[src/rtl/reaction_ctrl_multi.sv]
// rtl/reaction_ctrl_multi.sv - multi-player reaction-game round sequencer
// Random pre-stimulus delay, foul detection, ms reaction timing, winner arbitration, best-time register.
module reaction_ctrl_multi #(
  parameter int NUM_PLAYERS = 2,
  parameter int CNT_W       = 14,
  parameter int TICK_DIV    = 50000,
  parameter int MIN_DELAY   = 500,
  parameter int DELAY_W     = 12,
  parameter int TIMEOUT     = 9999,
  localparam int PW         = (NUM_PLAYERS > 1) ? $clog2(NUM_PLAYERS) : 1
) (
  input  logic                   clock,
  input  logic                   reset,
  input  logic                   start,
  input  logic [NUM_PLAYERS-1:0] stop,
  input  logic                   show_high,
  input  logic                   clear_high,
  output logic                   stim_led,
  output logic                   timing,
  output logic [CNT_W-1:0]       result_ms,
  output logic                   result_valid,
  output logic                   timeout,
  output logic [PW-1:0]          winner,
  output logic                   foul,
  output logic [PW-1:0]          foul_player,
  output logic [CNT_W-1:0]       high_score,
  output logic                   high_enable,
  output logic [2:0]             state_out
);
  localparam int PS_W  = $clog2(TICK_DIV);
  localparam int DLY_W = $clog2(MIN_DELAY + 2**DELAY_W) + 1;

  typedef enum logic [2:0] {
    IDLE    = 3'd0,
    ARMED   = 3'd1,
    TIMING  = 3'd2,
    DONE    = 3'd3,
    FOUL    = 3'd4,
    HISCORE = 3'd5
  } state_t;

  state_t state, next_state;

  logic [15:0]            lfsr;
  logic [PS_W-1:0]        presc;
  logic [DLY_W-1:0]       delay;
  logic [CNT_W-1:0]       count;
  logic                   start_q;
  logic [NUM_PLAYERS-1:0] stop_q;
  logic                   timeout_q;

  logic                   start_edge;
  logic [NUM_PLAYERS-1:0] stop_edge;
  logic                   any_stop;
  logic                   tick;
  logic [PW-1:0]          stop_idx;

  logic load_delay, clr_presc, clr_count;
  logic latch_press, latch_timeout, latch_foul, clr_high;

  assign start_edge = start & ~start_q;
  assign stop_edge  = stop & ~stop_q;
  assign any_stop   = |stop_edge;
  assign tick       = (presc == PS_W'(TICK_DIV - 1));

  // Lowest-numbered player wins ties.
  always_comb begin
    stop_idx = '0;
    for (int i = NUM_PLAYERS - 1; i >= 0; i--) begin
      if (stop_edge[i]) stop_idx = PW'(i);
    end
  end

  always_ff @(posedge clock or posedge reset) begin
    if (reset) state <= IDLE;
    else       state <= next_state;
  end

  always_comb begin
    next_state    = state;
    load_delay    = 1'b0;
    clr_presc     = 1'b0;
    clr_count     = 1'b0;
    latch_press   = 1'b0;
    latch_timeout = 1'b0;
    latch_foul    = 1'b0;
    clr_high      = 1'b0;
    case (state)
      IDLE: begin
        if (start_edge) begin
          next_state = ARMED;
          load_delay = 1'b1;
          clr_presc  = 1'b1;
        end else if (show_high) begin
          next_state = HISCORE;
        end else if (clear_high) begin
          clr_high = 1'b1;
        end
      end
      ARMED: begin
        if (any_stop) begin
          next_state = FOUL;
          latch_foul = 1'b1;
        end else if (tick && delay <= DLY_W'(1)) begin
          next_state = TIMING;
          clr_presc  = 1'b1;
          clr_count  = 1'b1;
        end
      end
      TIMING: begin
        if (any_stop) begin
          next_state  = DONE;
          latch_press = 1'b1;
        end else if (tick && count >= CNT_W'(TIMEOUT - 1)) begin
          next_state    = DONE;
          latch_timeout = 1'b1;
        end
      end
      DONE, FOUL: begin
        if (start_edge) begin
          next_state = ARMED;
          load_delay = 1'b1;
          clr_presc  = 1'b1;
        end
      end
      HISCORE: begin
        if (!show_high) next_state = IDLE;
      end
      default: next_state = IDLE;
    endcase
  end

  always_ff @(posedge clock or posedge reset) begin
    if (reset) begin
      lfsr         <= 16'hACE1;
      presc        <= '0;
      delay        <= '0;
      count        <= '0;
      start_q      <= 1'b0;
      stop_q       <= '0;
      result_ms    <= '0;
      result_valid <= 1'b0;
      timeout_q    <= 1'b0;
      winner       <= '0;
      foul_player  <= '0;
      high_score   <= '1;
    end else begin
      lfsr    <= {lfsr[14:0], lfsr[15] ^ lfsr[13] ^ lfsr[12] ^ lfsr[10]};
      start_q <= start;
      stop_q  <= stop;

      if (clr_presc || tick) presc <= '0;
      else                   presc <= presc + 1'b1;

      if (load_delay)                 delay <= DLY_W'(MIN_DELAY) + DLY_W'(lfsr[DELAY_W-1:0]);
      else if (state == ARMED && tick) delay <= delay - 1'b1;

      if (clr_count)                    count <= '0;
      else if (state == TIMING && tick) count <= count + 1'b1;

      if (latch_press) begin
        result_ms <= count;
        winner    <= stop_idx;
        timeout_q <= 1'b0;
      end else if (latch_timeout) begin
        result_ms <= CNT_W'(TIMEOUT);
        winner    <= '0;
        timeout_q <= 1'b1;
      end

      if (latch_foul) foul_player <= stop_idx;

      result_valid <= latch_press | latch_timeout;

      // Best time is compared during the single result_valid cycle; ties keep the old record.
      if (clr_high) high_score <= '1;
      else if (result_valid && !timeout_q && result_ms < high_score) high_score <= result_ms;
    end
  end

  assign stim_led    = (state == TIMING) || (state == DONE);
  assign timing      = (state == TIMING);
  assign foul        = (state == FOUL);
  assign high_enable = (state == HISCORE);
  assign timeout     = timeout_q && (state == DONE);
  assign state_out   = state;

endmodule

[config.mk]
export PLATFORM = ihp-sg13g2
export DESIGN_NAME = reaction_ctrl_multi
export DESIGN_NICKNAME = d
export VERILOG_FILES = /design/src/rtl/reaction_ctrl_multi.sv
export SDC_FILE = /design/constraint.sdc
export NUM_CORES = 1
export LEC_CHECK = 0
export ABC_AREA = 1
export BUFFER_PORTS_ARGS = -buffer_cell sg13g2_buf_2
export CAP_MARGIN = 0
export CORE_ASPECT_RATIO = 0.75
export CORE_MARGIN = 30
export CORE_UTILIZATION = 59
export DETAILED_ROUTE_END_ITERATION = 10
export PLACE_DENSITY_LB_ADDON = 0.3
export SETUP_SLACK_MARGIN = 0.4
export SYNTH_ARGS = -nofsm -noshare
export SYNTH_HDL_FRONTEND = slang
export SYNTH_SLANG_ARGS = --single-unit
export TNS_END_PERCENT = 5
[constraint.sdc]
create_clock -name clock -period 2.8 [get_ports clock]
set_input_delay 0.56 -clock clock [delete_from_list [all_inputs] [get_ports clock]]
set_output_delay 0.56 -clock clock [all_outputs]
set_load 0.005 [all_outputs]
[ihp-sg13g2_excerpts/config.mk]
# Excerpt of ihp-sg13g2/config.mk
# A value set with ?= is a default, which the design's own settings replace.
export DONT_USE_CELLS += \
sg13g2_lgcp_1 \
sg13g2_sighold \
sg13g2_slgcp_1 \
sg13g2_dfrbp_2
export IO_PLACER_V ?= Metal2
export IO_PLACER_H ?= Metal3
export CORE_MARGIN ?= 17.5
export PLACE_DENSITY ?= 0.65
export MIN_ROUTING_LAYER    ?= Metal2
export MAX_ROUTING_LAYER    ?= Metal5
[ihp-sg13g2_excerpts/tech.lef]
# Excerpt of ihp-sg13g2/lef/sg13g2_tech.lef
LAYER Metal1
  TYPE ROUTING ;
  DIRECTION HORIZONTAL ;
  PITCH 0.42 ;
  WIDTH 0.16 ;
END Metal1
LAYER Metal2
  TYPE ROUTING ;
  DIRECTION VERTICAL ;
  PITCH 0.48 ;
  WIDTH 0.20 ;
END Metal2
LAYER Metal3
  TYPE ROUTING ;
  DIRECTION HORIZONTAL ;
  PITCH 0.42 ;
  WIDTH 0.20 ;
END Metal3
LAYER Metal4
  TYPE ROUTING ;
  DIRECTION VERTICAL ;
  PITCH 0.48 ;
  WIDTH 0.20 ;
END Metal4
LAYER Metal5
  TYPE ROUTING ;
  DIRECTION HORIZONTAL ;
  PITCH 0.42 ;
  WIDTH 0.20 ;
END Metal5
# Excerpt of ihp-sg13g2/lef/sg13g2_stdcell.lef
SITE CoreSite
  CLASS CORE ;
  SIZE 0.48 BY 3.78 ;
END CoreSite
[ihp-sg13g2_excerpts/setRC.tcl]
# Excerpt of ihp-sg13g2/setRC.tcl
# kohm/um and pF/um, for estimates until the routed wires are extracted.
set_layer_rc -layer Metal2 -resistance 2.53519E-03 -capacitance 1.69121E-04
set_layer_rc -layer Metal3 -resistance 1.54329E-03 -capacitance 1.82832E-04
set_layer_rc -layer Metal4 -resistance 6.31424E-04 -capacitance 1.66454E-04
set_layer_rc -layer Metal5 -resistance 6.84051E-04 -capacitance 8.57431E-05
set_wire_rc -signal -resistance 2.07259E-03 -capacitance 1.73072E-04
set_wire_rc -clock -resistance 2.48603E-03 -capacitance 1.44812E-04
[ihp-sg13g2_excerpts/cells.lib]
/* Excerpt of the cell library that the flow read, with its values unchanged. It holds, for a
   selection of cell families, the type with the most instances after synthesis of run 1. Some cells
   of the worst setup path after layout of run 1 are included. Delay tables are given for some arcs
   of that path. The other tables are samples, cut to their first index points. Other cells,
   attributes and tables are omitted. */
/* ihp-sg13g2/lib/sg13g2_stdcell_typ_1p20V_25C.lib */
library (sg13g2_stdcell_typ_1p20V_25C) {
  delay_model : table_lookup;
  capacitive_load_unit (1,pf);
  leakage_power_unit : "1pW";
  time_unit : "1ns";
  voltage_unit : "1V";
  nom_temperature : 25;
  nom_voltage : 1.2;
  operating_conditions (sg13g2_stdcell_typ_1p20V_25C) {
    process : 1;
    temperature : 25;
    voltage : 1.2;
  }
  lu_table_template (TIMING_DELAY_7x7ds1) {
    variable_1 : input_net_transition;
    variable_2 : total_output_net_capacitance;
  }
  power_lut_template (passive_POWER_7x1ds1) {
    variable_1 : input_transition_time;
  }
  cell (sg13g2_buf_1) {
    area : 7.2576;
    pin (X) {
      direction : "output";
      function : "A";
      max_capacitance : 0.3;
      timing () {
        related_pin : "A";
        timing_sense : positive_unate;
        timing_type : combinational;
        cell_rise (TIMING_DELAY_7x7ds1) {
          index_1 ("0.0186, 0.0966, 0.174, 0.3294, 0.6408, 1.263, 2.5074");
          index_2 ("0.001, 0.0234, 0.039, 0.0648, 0.108, 0.18, 0.3");
          values ( \
            "0.0497009, 0.115315, 0.158891, 0.230819, 0.350969, 0.551218, 0.884669", \
            "0.0829743, 0.149228, 0.192875, 0.26469, 0.385024, 0.585176, 0.91895", \
            "0.103788, 0.170779, 0.214343, 0.286279, 0.406452, 0.606907, 0.940268", \
            "0.132908, 0.202704, 0.246186, 0.317797, 0.437829, 0.63809, 0.971759", \
            "0.172056, 0.249008, 0.292117, 0.363637, 0.483223, 0.683356, 1.01661", \
            "0.224761, 0.315172, 0.358203, 0.429152, 0.5489, 0.747993, 1.08054", \
            "0.295565, 0.406667, 0.45348, 0.525325, 0.64542, 0.845755, 1.1786" \
          );
        }
      }
    }
    pin (A) {
      direction : "input";
      capacitance : 0.00226339;
    }
  }
  cell (sg13g2_dfrbpq_1) {
    area : 48.9888;
    cell_leakage_power : 510.516;
    pin (Q) {
      direction : "output";
      function : "IQ";
      max_capacitance : 0.3;
    }
    pin (CLK) {
      direction : "input";
      capacitance : 0.00276968;
      internal_power () {
        rise_power (passive_POWER_7x1ds1) {
          index_1 ("0.0186, 0.0966");
          values ( \
            "0.0110468, 0.0106605" \
          );
        }
      }
    }
    pin (D) {
      direction : "input";
      capacitance : 0.00141962;
    }
    pin (RESET_B) {
      direction : "input";
      capacitance : 0.00508666;
    }
    ff (IQ,IQN) {
      clear : "RESET_B'";
      clocked_on : "CLK";
      next_state : "D";
    }
  }
  cell (sg13g2_inv_1) {
    area : 5.4432;
    cell_leakage_power : 63.0032;
    pin (Y) {
      direction : "output";
      function : "!(A)";
      max_capacitance : 0.3;
    }
    pin (A) {
      direction : "input";
      capacitance : 0.00286745;
    }
  }
  cell (sg13g2_nand2_1) {
    area : 7.2576;
    cell_leakage_power : 81.2456;
    pin (Y) {
      direction : "output";
      function : "!(A*B)";
      max_capacitance : 0.3;
      timing () {
        related_pin : "A";
        timing_sense : negative_unate;
        timing_type : combinational;
        cell_fall (TIMING_DELAY_7x7ds1) {
          index_1 ("0.0186, 0.0966, 0.174, 0.3294, 0.6408, 1.263, 2.5074");
          index_2 ("0.001, 0.0234, 0.039, 0.0648, 0.108, 0.18, 0.3");
          values ( \
            "0.0301493, 0.124142, 0.187883, 0.29313, 0.469409, 0.762919, 1.25192", \
            "0.0529312, 0.165599, 0.230177, 0.335584, 0.511926, 0.805905, 1.2946", \
            "0.0657727, 0.201198, 0.27019, 0.377409, 0.55381, 0.84744, 1.33675", \
            "0.083334, 0.257155, 0.338092, 0.455491, 0.636576, 0.930417, 1.41947", \
            "0.108238, 0.339725, 0.442995, 0.58445, 0.789091, 1.09727, 1.58804", \
            "0.142924, 0.458353, 0.594399, 0.778627, 1.03151, 1.38982, 1.91688", \
            "0.191579, 0.617376, 0.80621, 1.05328, 1.38733, 1.84044, 2.47157" \
          );
        }
      }
    }
    pin (A) {
      direction : "input";
      capacitance : 0.00288593;
    }
    pin (B) {
      direction : "input";
      capacitance : 0.00297812;
    }
  }
}
# Cells and area after synthesis of run 1, for the excerpt's cell types
synth_cell_usage:
  columns: ["lib_cell", "n", "area_um2"]
  rows:
  - ["inv_1", 99, 538.9]
  - ["dfrbpq_1", 98, 4800.9]
  - ["nand2_1", 66, 479.0]
  - ["buf_1", 9, 65.3]
  - ["other types (26)", 295, 2824.5]
  - ["all cells", 567, 8708.6]

# Worst setup path after layout of run 1, arc by arc
# With extracted wires. A load is pins plus wire; the timer also models wire resistance, so a delay can differ from the table's value at that load.
layout_path_start:
  path_kind: "register to register"
  launch_clk_at_ns: 0.2930
layout_path_arcs:
  columns: ["lib_cell", "pins", "edges", "wire_delay_in_ns", "input_slew_ns", "load_pF", "arc_delay_ns", "t_out_ns"]
  rows:
  - ["dfrbpq_1", "CLK->Q", "rise->rise", 0.0000, 0.0284, 0.0229, 0.2246, 0.5175]
  - ["xor2_1", "A->X", "rise->rise", 0.0003, 0.0993, 0.0050, 0.1332, 0.6510]
  - ["nand3_1", "A->Y", "rise->fall", 0.0000, 0.0721, 0.0043, 0.0826, 0.7336]
  - ["nand2_1", "A->Y", "fall->rise", 0.0000, 0.0668, 0.0118, 0.0728, 0.8065]
  - ["nand2_1", "A->Y", "rise->fall", 0.0002, 0.0651, 0.0042, 0.0589, 0.8656]
  - ["nand2_1", "A->Y", "fall->rise", 0.0000, 0.0435, 0.0047, 0.0411, 0.9067]
  - ["nand2_1", "A->Y", "rise->fall", 0.0000, 0.0373, 0.0039, 0.0485, 0.9553]
  - ["nand2_1", "A->Y", "fall->rise", 0.0000, 0.0370, 0.0051, 0.0404, 0.9958]
  - ["nand2_1", "A->Y", "rise->fall", 0.0001, 0.0352, 0.0042, 0.0492, 1.0450]
  - ["nand2_1", "A->Y", "fall->rise", 0.0000, 0.0429, 0.0078, 0.0508, 1.0959]
  - ["nand2_1", "A->Y", "rise->fall", 0.0001, 0.0452, 0.0038, 0.0502, 1.1462]
  - ["nand2_1", "A->Y", "fall->rise", 0.0000, 0.0375, 0.0053, 0.0410, 1.1872]
  - ["nand2_1", "A->Y", "rise->fall", 0.0000, 0.0402, 0.0379, 0.1946, 1.3819]
  - ["nand2_2", "A->Y", "fall->rise", 0.0006, 0.2199, 0.0320, 0.1372, 1.5197]
  - ["buf_1", "A->X", "rise->rise", 0.0003, 0.1148, 0.0485, 0.2233, 1.7433]
  - ["nand3_1", "A->Y", "rise->fall", 0.0022, 0.2026, 0.0047, 0.1186, 1.8642]
  - ["nand2_1", "A->Y", "fall->rise", 0.0000, 0.0909, 0.0038, 0.0525, 1.9167]
layout_path_end:
  t_arrival_ns: 1.9168
  t_required_ns: 2.9730
  setup_slack_ns: 1.0563

==> results.py, run 1 <==
metrics = {
    "outcome": {
        "status": "complete, but fails checks",
        "violations": "max-fanout violations",
    },
    "global_routing": {
        "grt_max_degree": 17,
        "grt_pass1_wl_um": 24900,
        "antenna_found_initial": 0,
        "grt_usage": 0.0642,
        "grt_pass1_vias": 4115,
        "grt_overflow": 0,
    },
    "cts": {
        "clock_sinks": 98,
        "path_clk_slew_ns": 0.03,
        "clock_latency_ns": 0.29,
        "cts_buffers": 17,
        "cts_hold_buf": 0,
        "ctsResizeCount": 0,
        "clock_path_buffers": 2,
        "cts_setup_buffers": 0,
        "cts_tree": "built",
        "cts.htree.levels": 4,
        "cts_root_buffer": "buf_8",
    },
    "timing": {
        "fmax_mhz": 573,
        "fin_skew_ns": 0.00522,
        "fin_crit_sh": 0.623,
        "finalCriticalPeriod_ns": 1.74,
        "setup_violations": 0,
        "fin_tns_setup_ns": 0,
        "drv_slew": 0,
        "hold_viol_final": 0,
        "worstMarginPinSlew_ns": 0.361,
        "relSlewSlack": 0.856,
        "drv_fanout": 1,
        "rsz0062_at_grt": "no",
    },
    "routing": {
        "avgRoutedWirePerCell_um": 23.0,
        "route.metal3.wl_um": 7330,
        "vias": 3990,
        "drtAntennaViolNets": 0,
        "drt_iter0_markers": 159,
        "drt_wl_total_um": 15200,
        "wl_metal2_um": 7530,
        "dr.pass1.iters": 4,
        "top_layer_used": "Metal5",
        "drc": 0,
        "routed-wl-metal4_um": 320,
        "vias_per_cell": 6.04,
    },
    "layout": {
        "area_growth_pct": 15.6,
        "layout.nets": 656,
        "final_area_mm2": 0.0101,
        "drive_above_1_share": 0.145,
        "antenna_cells": 0,
    },
    "die": {
        "rows": 27,
        "die_w_um": 200,
        "start_util": 0.611,
        "ios": 46,
        "die_area_mm2": 0.0331,
        "die-height_um": 165,
        "n_tap_cell": 0,
        "coreArea_mm2": 0.0143,
    },
    "power": {
        "powerDensity_mw_per_mm2": 437,
        "p_leak_nw": 323,
        "power.total_mw": 4.40,
        "max-vdd-ir-drop_mv": 5.51,
    },
    "synthesis": {
        "synthMostInstantiatedCell": "inv_1",
        "ys_seq_elements": 98,
        "syn_avg_cell_area_um2": 15.4,
        "synth_top_flop_cell": "dfrbpq_1",
        "ys_top_cells_by_area": "dfrbpq_1 55%, inv_1 6.2%, nand2_1 5.5%",
        "synth_nets": 574,
        "yosys.area.top_type": "dfrbpq_1",
        "seq_area_frac_synth": 0.551,
        "yosysWarnings": 1,
        "synthCells": 567,
        "synth_top_area_frac": 0.551,
        "synth.distinct_cells": 30,
        "synth_commonest_cells": "99 x inv_1, 98 x dfrbpq_1, 66 x nand2_1",
        "syn_area_mm2": 0.00871,
    },
    "placed_design": {
        "dpl-instance-area_mm2": 0.00925,
        "place.gp.congestion": 0.511,
        "io_buffers": 45,
        "dp_hpwl_um": 11800,
    },
    "worst_hold_path": {
        "hp-class": "flop to flop",
    },
    "critical_path": {
        "path_cells": "xor2_1 > nand3_1 > nand2_1 > nand2_1 > nand2_1 > nand2_1 > nand2_1 > nand2_1 > nand2_1 > nand2_1 > nand2_1 > nand2_1 > nand2_2 > buf_1 > nand3_1 > nand2_1",
        "max_stage_delay_ns": 0.22,
        "cp_max_fo": 8,
        "required_ns": 2.97,
        "crit_top_cell": "nand2_1",
        "start_kind": "flop",
        "crit_type": "flop to flop",
        "end_kind": "flop",
        "slowest_stage": "dfrbpq_1",
        "cp.arrival_ns": 1.92,
    },
    "job": {
        "cap_violations": 0,
    },
}
## cell type report
type                       count  area, um2
sequential                    98       4800
fill                         668       4180
inverter                     102        562
timing repair buffer          74        619
clock buffer                  17        749
clock inverter                14       76.2
multi-input combinational    356       3260
## stage by stage
step                setup slack [ns]  utilization  hold slack, ns  instances
finish                          1.06        0.707           0.223        661
global route                   0.782        0.707           0.224        661
CTS                             1.11        0.707           0.219        661
detailed placement             0.874        0.649           0.217        630
global placement                1.01        0.649           0.205        630
floorplan                       1.18            -           0.195        567
## cell families (layout without fill, tap and decap cells)
family | Yosys count | after routing | synth area share
AO/OA/AOI/OAI | 74 | 74 | 0.0814
buffers and inverters | 113 | 207 | 0.0740
flip-flops | 98 | 98 | 0.551
XOR/XNOR | 16 | 16 | 0.0267
AND/OR/NAND/NOR | 265 | 265 | 0.265
multiplexers | 1 | 1 | 0.00208
## where the power goes
group / internal [mW] / total [mW] / switching, mW
clock: 0.870 / 1.29 / 0.421
sequential: 2.25 / 2.40 / 0.147
combinational: 0.295 / 0.709 / 0.414
## worst max-delay path, delay by kind of cell, from the launching register on
| family | cells | cell delay [ns] |
|---|---|---|
| AND/OR/NAND/NOR | 14 | 1.03 |
| flip-flops | 1 | 0.22 |
| XOR/XNOR | 1 | 0.13 |
| buffers and inverters | 1 | 0.22 |
## path summary, 6_finish.rpt
kind                               startpoint            end  slack [ns]  cells after the start
worst max-delay path            high_score[2]  high_score[2]        1.06                     16
min in group asynchronous               reset  high_score[1]        0.53                      2
max in group asynchronous               reset        lfsr[1]        1.50                      5
worst max register to register  high_score[2]  high_score[2]        1.06                     16
worst min-delay path                  lfsr[5]        lfsr[6]        0.22                      0
worst min register to register        lfsr[5]        lfsr[6]        0.22                      0
## cell usage in the layout, fill, tap and decap left out, drive strengths merged
master / instances
a21o: 1
a21oi: 22
a22oi: 13
and2: 3
and3: 2
buf: 91
dfrbpq: 98
inv: 116
mux2: 1
nand2: 79
nand2b: 6
nand3: 33
nand3b: 2
nand4: 19
nor2: 69
nor2b: 10
nor3: 39
nor4: 3
o21ai: 38
xnor2: 14
xor2: 2
## registers in the layout (all words and copies together), names as in the netlist, 2 cells and up
signal	count
lfsr	16
presc	16
count	14
delay	14
high_score	14
result_ms	14
state_out	3
stop_q	2
## per-layer routing
metal	vias up	track usage
Metal5	-	0
Metal4	2	0
Metal3	82	0.111
Metal2	1807	0.150
Metal1	2099	-
No activity file was read; power rests on OpenSTA's default activity.
==> run 2, diff against run 1 <==
--- a/config.mk
+++ b/config.mk
@@ -10,7 +10,7 @@
 export CAP_MARGIN = 0
 export CORE_ASPECT_RATIO = 0.75
 export CORE_MARGIN = 30
-export CORE_UTILIZATION = 59
+export CORE_UTILIZATION = 53
 export DETAILED_ROUTE_END_ITERATION = 10
 export PLACE_DENSITY_LB_ADDON = 0.3
 export SETUP_SLACK_MARGIN = 0.4
==> constraint.sdc (replaced) <==
create_clock -name clock -period 1.6 [get_ports clock]
set_input_delay 0.32 -clock clock [delete_from_list [all_inputs] [get_ports clock]]
set_output_delay 0.32 -clock clock [all_outputs]
set_load 0.005 [all_outputs]
==> results.py, run 2 (same netlist as run 1, synthesis figures left out) <==
metrics = {
    "outcome": {
        "status": "complete, but fails checks",
        "violations": "max-fanout violations",
    },
    "placed_design": {
        "place_inst": 644,
        "dp_hpwl_um": 12300,
        "io_buffers": 45,
        "place.gp.congestion": 0.507,
    },
    "power": {
        "powerDensity_mw_per_mm2": 732,
        "combPwrFrac": 0.191,
        "max-vdd-ir-drop_mv": 24.4,
        "p_seq_frac": 0.527,
        "p_sw_mw": 1.90,
        "netSwitchingFraction": 0.235,
        "power.total_mw": 8.08,
        "p_leak_nw": 399,
        "p_clk_frac": 0.282,
        "p_int_mw": 6.18,
    },
    "layout": {
        "layout.nets": 749,
        "stdcell_count": 754,
        "area_growth_pct": 26.8,
        "largestRegisters": "lfsr: 16 flops, presc: 16 flops",
        "fin_util": 0.683,
        "antenna_cells": 0,
        "layout_common_cells": "105 x buf_1, 104 x inv_1, 82 x dfrbpq_1",
        "drive_above_1_share": 0.225,
        "layout_commonest_cell": "buf_1",
    },
    "cts": {
        "clock_sinks": 98,
        "cts.htree.levels": 4,
        "cts_tree": "built",
        "cts_hold_buf": 0,
        "cts_root_buffer": "buf_8",
        "path_clk_slew_ns": 0.03,
        "cts_buffers": 17,
        "clock_path_buffers": 2,
        "clock_latency_ns": 0.30,
    },
    "timing": {
        "whs_ns": 0.118,
        "relSlewSlack": 0.890,
        "fin_skew_ns": 0.00484,
        "drv_slew": 0,
        "rsz0062_at_grt": "yes",
        "finalCriticalPeriod_ns": 1.51,
        "worstMarginPinSlew_ns": 0.275,
        "fmax_mhz": 661,
        "fin_crit_sh": 0.945,
        "fin_tns_setup_ns": 0,
        "setup_violations": 0,
        "hold_viol_final": 0,
        "drv_fanout": 1,
    },
    "global_routing": {
        "grt_max_degree": 17,
        "grt_pass1_vias": 4541,
        "grt_pass1_wl_um": 28500,
        "antenna_found_initial": 0,
        "grt_overflow": 0,
        "grt_usage": 0.0683,
    },
    "die": {
        "die_w_um": 208,
        "rows": 29,
        "start_util": 0.539,
        "ios": 46,
        "n_tap_cell": 0,
        "coreArea_mm2": 0.0162,
        "die-height_um": 171,
        "die_area_mm2": 0.0356,
    },
    "critical_path": {
        "cp.arrival_ns": 1.69,
        "start_kind": "flop",
        "cp_max_fo": 5,
        "crit_type": "flop to flop",
        "required_ns": 1.77,
        "r2r_cells": 16,
        "end_kind": "flop",
    },
    "routing": {
        "vias_per_cell": 5.95,
        "avgRoutedWirePerCell_um": 23.7,
        "dr.pass1.iters": 4,
        "drt_wl_total_um": 17800,
        "vias": 4485,
        "drtAntennaViolNets": 0,
        "drt_iter0_markers": 215,
        "drc": 0,
    },
    "worst_hold_path": {
        "min_delay_path_depth": 1,
        "hp-class": "input pin to flop",
    },
    "job": {
        "cap_violations": 0,
    },
}
run 2: final timing paths:
kind                           endpoint      from  slack (ns)
min in group asynchronous  result_ms[3]     reset        0.25
max in group asynchronous        winner     reset        0.87
max                            presc[7]  presc[0]        0.09
min reg2reg                     lfsr[2]   lfsr[1]        0.21
min                             start_q     start        0.12
max reg2reg                    presc[7]  presc[0]        0.09
run 2: final cells by class:
| class | count | area, um2 |
|---|---|---|
| multi-input cells | 356 | 3420 |
| flip-flops and latches | 98 | 4830 |
| clock buffers | 17 | 749 |
| fillers | 739 | 5110 |
| clock inverters | 14 | 76.2 |
| inverters | 102 | 588 |
| repair buffers | 167 | 1380 |
run 2: power groups by stage:
stage | clock network [mW] | logic [mW] | registers [mW]
after floorplan | 0 | 0.793 | 4.16
after global placement | 0 | 1.22 | 4.22
after detailed placement | 0 | 1.27 | 4.23
after CTS | 2.29 | 1.49 | 4.24
after global routing | 2.39 | 1.74 | 4.29
final | 2.28 | 1.55 | 4.25
run 2: worst max-delay path: stages (launching register included):
cell and delay [ns]:
dfrbpq_2 0.19, nand2_2 0.07, nor2b_2 0.08, nand2_2 0.12
nor4_2 0.17, nand2_2 0.09, buf_1 0.08, buf_1 0.07
buf_1 0.07, buf_1 0.07, buf_1 0.06, buf_1 0.06
buf_1 0.06, buf_1 0.07, inv_2 0.03, buf_1 0.07
nor3_1 0.04
run 2: what timing repair did:
item	CTS	global route
resized for setup	52	15
setup endpoints to repair	81	82
pin swaps	26	19
setup buffers	66	13
run 2: per-layer routing:
metal / track usage / wire length [um]
Metal2: 0.167 / 9320
Metal3: 0.112 / 8130
Metal4: 0 / 396
Metal5: 0 / 0
run 2: through the flow:
step | instance area (um2) | setup WS, ns
after floorplan | 8710 | 0.268
after global placement | 9380 | 0.119
after detailed placement | 9380 | 0.0471
after CTS | 10900 | 0.187
after global routing | 11000 | 0.0178
final | 11000 | 0.0874
==> run 3, diff against run 2 <==
--- a/config.mk
+++ b/config.mk
@@ -10,7 +10,7 @@
 export CAP_MARGIN = 0
 export CORE_ASPECT_RATIO = 0.75
 export CORE_MARGIN = 30
-export CORE_UTILIZATION = 53
+export CORE_UTILIZATION = 59
 export DETAILED_ROUTE_END_ITERATION = 10
 export PLACE_DENSITY_LB_ADDON = 0.3
 export SETUP_SLACK_MARGIN = 0.4
==> constraint.sdc (replaced) <==
create_clock -name clock -period 1.49 [get_ports clock]
set_input_delay 0.0745 -clock clock [delete_from_list [all_inputs] [get_ports clock]]
set_output_delay 0.0745 -clock clock [all_outputs]
set_load 0.005 [all_outputs]
==> results.py, run 3 (same netlist as run 1, synthesis figures left out) <==
metrics = {
    "critical_path": {
        "path_cells": "nand2_2 > nor2b_2 > nand2_2 > nor4_2 > buf_1 > nand2_2 > nor2b_2 > nand2_2 > nor2b_2 > nand2_2 > nor2b_2 > nand2_2 > o21ai_1 > a21oi_2",
        "worst_r2r_startpoint": "presc[0]",
        "crit_type": "flop to flop",
        "cp_max_fo": 4,
        "reg2reg_slack_ns": -0.08,
        "slowest_stage": "nor4_2",
        "cp_top_family": "simple AND/OR/NAND/NOR gates",
        "required_ns": 1.67,
        "cp_num_cells": 14,
        "max_stage_delay_ns": 0.20,
        "r2r_end": "presc[15]",
        "cp.arrival_ns": 1.75,
        "critPathBufInv": 1,
        "crit_top_cell": "nand2_2",
        "start_kind": "flop",
        "r2r_cells": 14,
        "end_kind": "flop",
    },
    "placed_design": {
        "place.gp.congestion": 0.510,
        "dp_hpwl_um": 12500,
        "io_buffers": 45,
    },
    "routing": {
        "drt_iter0_markers": 246,
        "dr.pass1.iters": 4,
        "drt_wl_total_um": 18600,
        "vias_per_cell": 5.97,
        "drc": 0,
        "avgRoutedWirePerCell_um": 24.4,
        "drtAntennaViolNets": 0,
        "vias": 4542,
    },
    "power": {
        "combPwrFrac": 0.194,
        "p_sw_mw": 2.09,
        "p_int_mw": 6.63,
        "p_clk_frac": 0.281,
        "p_leak_nw": 285,
        "netSwitchingFraction": 0.239,
        "powerDensity_mw_per_mm2": 779,
        "max-vdd-ir-drop_mv": 8.02,
        "p_seq_frac": 0.525,
        "power.total_mw": 8.71,
    },
    "layout": {
        "layout_common_cells": "104 x inv_1, 104 x buf_1, 81 x dfrbpq_1",
        "layout.nets": 756,
        "area_growth_pct": 28.5,
        "drive_above_1_share": 0.246,
        "largestRegisters": "lfsr: 16 flops, presc: 16 flops",
        "antenna_cells": 0,
    },
    "cts": {
        "cts_root_buffer": "buf_8",
        "clock_sinks": 98,
        "path_clk_slew_ns": 0.03,
        "cts.htree.levels": 4,
        "clock_latency_ns": 0.30,
        "clock_path_buffers": 2,
        "cts_tree": "built",
        "cts_buffers": 17,
    },
    "outcome": {
        "status": "complete, but fails checks",
        "violations": "max-fanout violations, negative setup slack",
    },
    "worst_hold_path": {
        "hp-class": "input pin to asynchronous set/reset pin",
    },
    "global_routing": {
        "grt_usage": 0.0745,
        "grt_pass1_vias": 4607,
        "grt_overflow": 0,
        "grt_pass1_wl_um": 28900,
        "antenna_found_initial": 0,
        "grt_max_degree": 17,
    },
    "job": {
        "cap_violations": 0,
    },
    "die": {
        "start_util": 0.611,
        "die-height_um": 165,
        "die_w_um": 200,
        "rows": 27,
        "ios": 46,
        "n_tap_cell": 0,
        "die_area_mm2": 0.0331,
        "coreArea_mm2": 0.0143,
    },
    "timing": {
        "drv_fanout": 1,
        "setup_slack_ns": -0.0845,
        "whs_ns": 0.0250,
        "fmax_mhz": 635,
        "hold_viol_final": 0,
        "drv_slew": 0,
        "fin_skew_ns": 0.00527,
        "setup_violations": 8,
        "finalCriticalPeriod_ns": 1.57,
        "rsz0062_at_grt": "yes",
        "fin_crit_sh": 1.06,
        "relSlewSlack": 0.895,
        "worstMarginPinSlew_ns": 0.264,
    },
}
[run 3: layer usage]
metal	wire [um]	vias to the layer above	GRT usage
Metal2	9420	2095	0.182
Metal1	-	2293	-
Metal3	8330	154	0.122
Metal5	0	-	0
Metal4	830	0	0.000409
[run 3: worst max path at each step]
stage | startpoint | endpoint | slack (ns)
global route | presc[0] | presc[15] | -0.21
finish | presc[0] | presc[15] | -0.08
floorplan | presc[0] | presc[15] | 0.16
CTS | presc[1] | delay[1] | 0.05
global placement | presc[0] | count[13] | -0.02
detailed placement | presc[0] | count[7] | -0.08
[run 3: power by group through the flow]
stage          Combinational (mW)  Sequential [mW]  Clock [mW]
6_report                     1.69             4.58        2.45
5_1_grt                      1.88             4.61        2.57
4_1_cts                      1.56             4.54        2.46
3_5_place_dp                 1.41             4.54           0
3_3_place_gp                 1.34             4.52           0
2_1_floorplan               0.852             4.47           0
[run 3: layout make-up]
| cell class | instances | area [um2] |
|---|---|---|
| clock buffers | 17 | 749 |
| repair buffers | 174 | 1500 |
| clock inverters | 14 | 76.2 |
| inverters | 102 | 584 |
| flip-flops and latches | 98 | 4830 |
| fillers | 526 | 3070 |
| multi-input cells | 356 | 3450 |
[run 3: metrics by stage]
stage | utilization | setup slack, ns | instances | setup TNS, ns | instance area, um2
final | 0.785 | -0.0845 | 761 | -0.266 | 11200
after global routing | 0.785 | -0.213 | 761 | -4.20 | 11200
after CTS | 0.765 | 0.0502 | 751 | 0 | 10900
after detailed placement | 0.663 | -0.0834 | 651 | -0.254 | 9450
after global placement | 0.663 | -0.0164 | 651 | -0.0331 | 9450
after floorplan | - | 0.158 | 567 | 0 | 8710
[run 3: timing repair]
| item | CTS | global route |
|---|---|---|
| resized for setup | 32 | 58 |
| setup endpoints to repair | 77 | 80 |
| hold buffers | 3 | 0 |
| pin swaps | 24 | 28 |
| setup buffers | 66 | 10 |
| hold endpoints to repair | 3 | 0 |
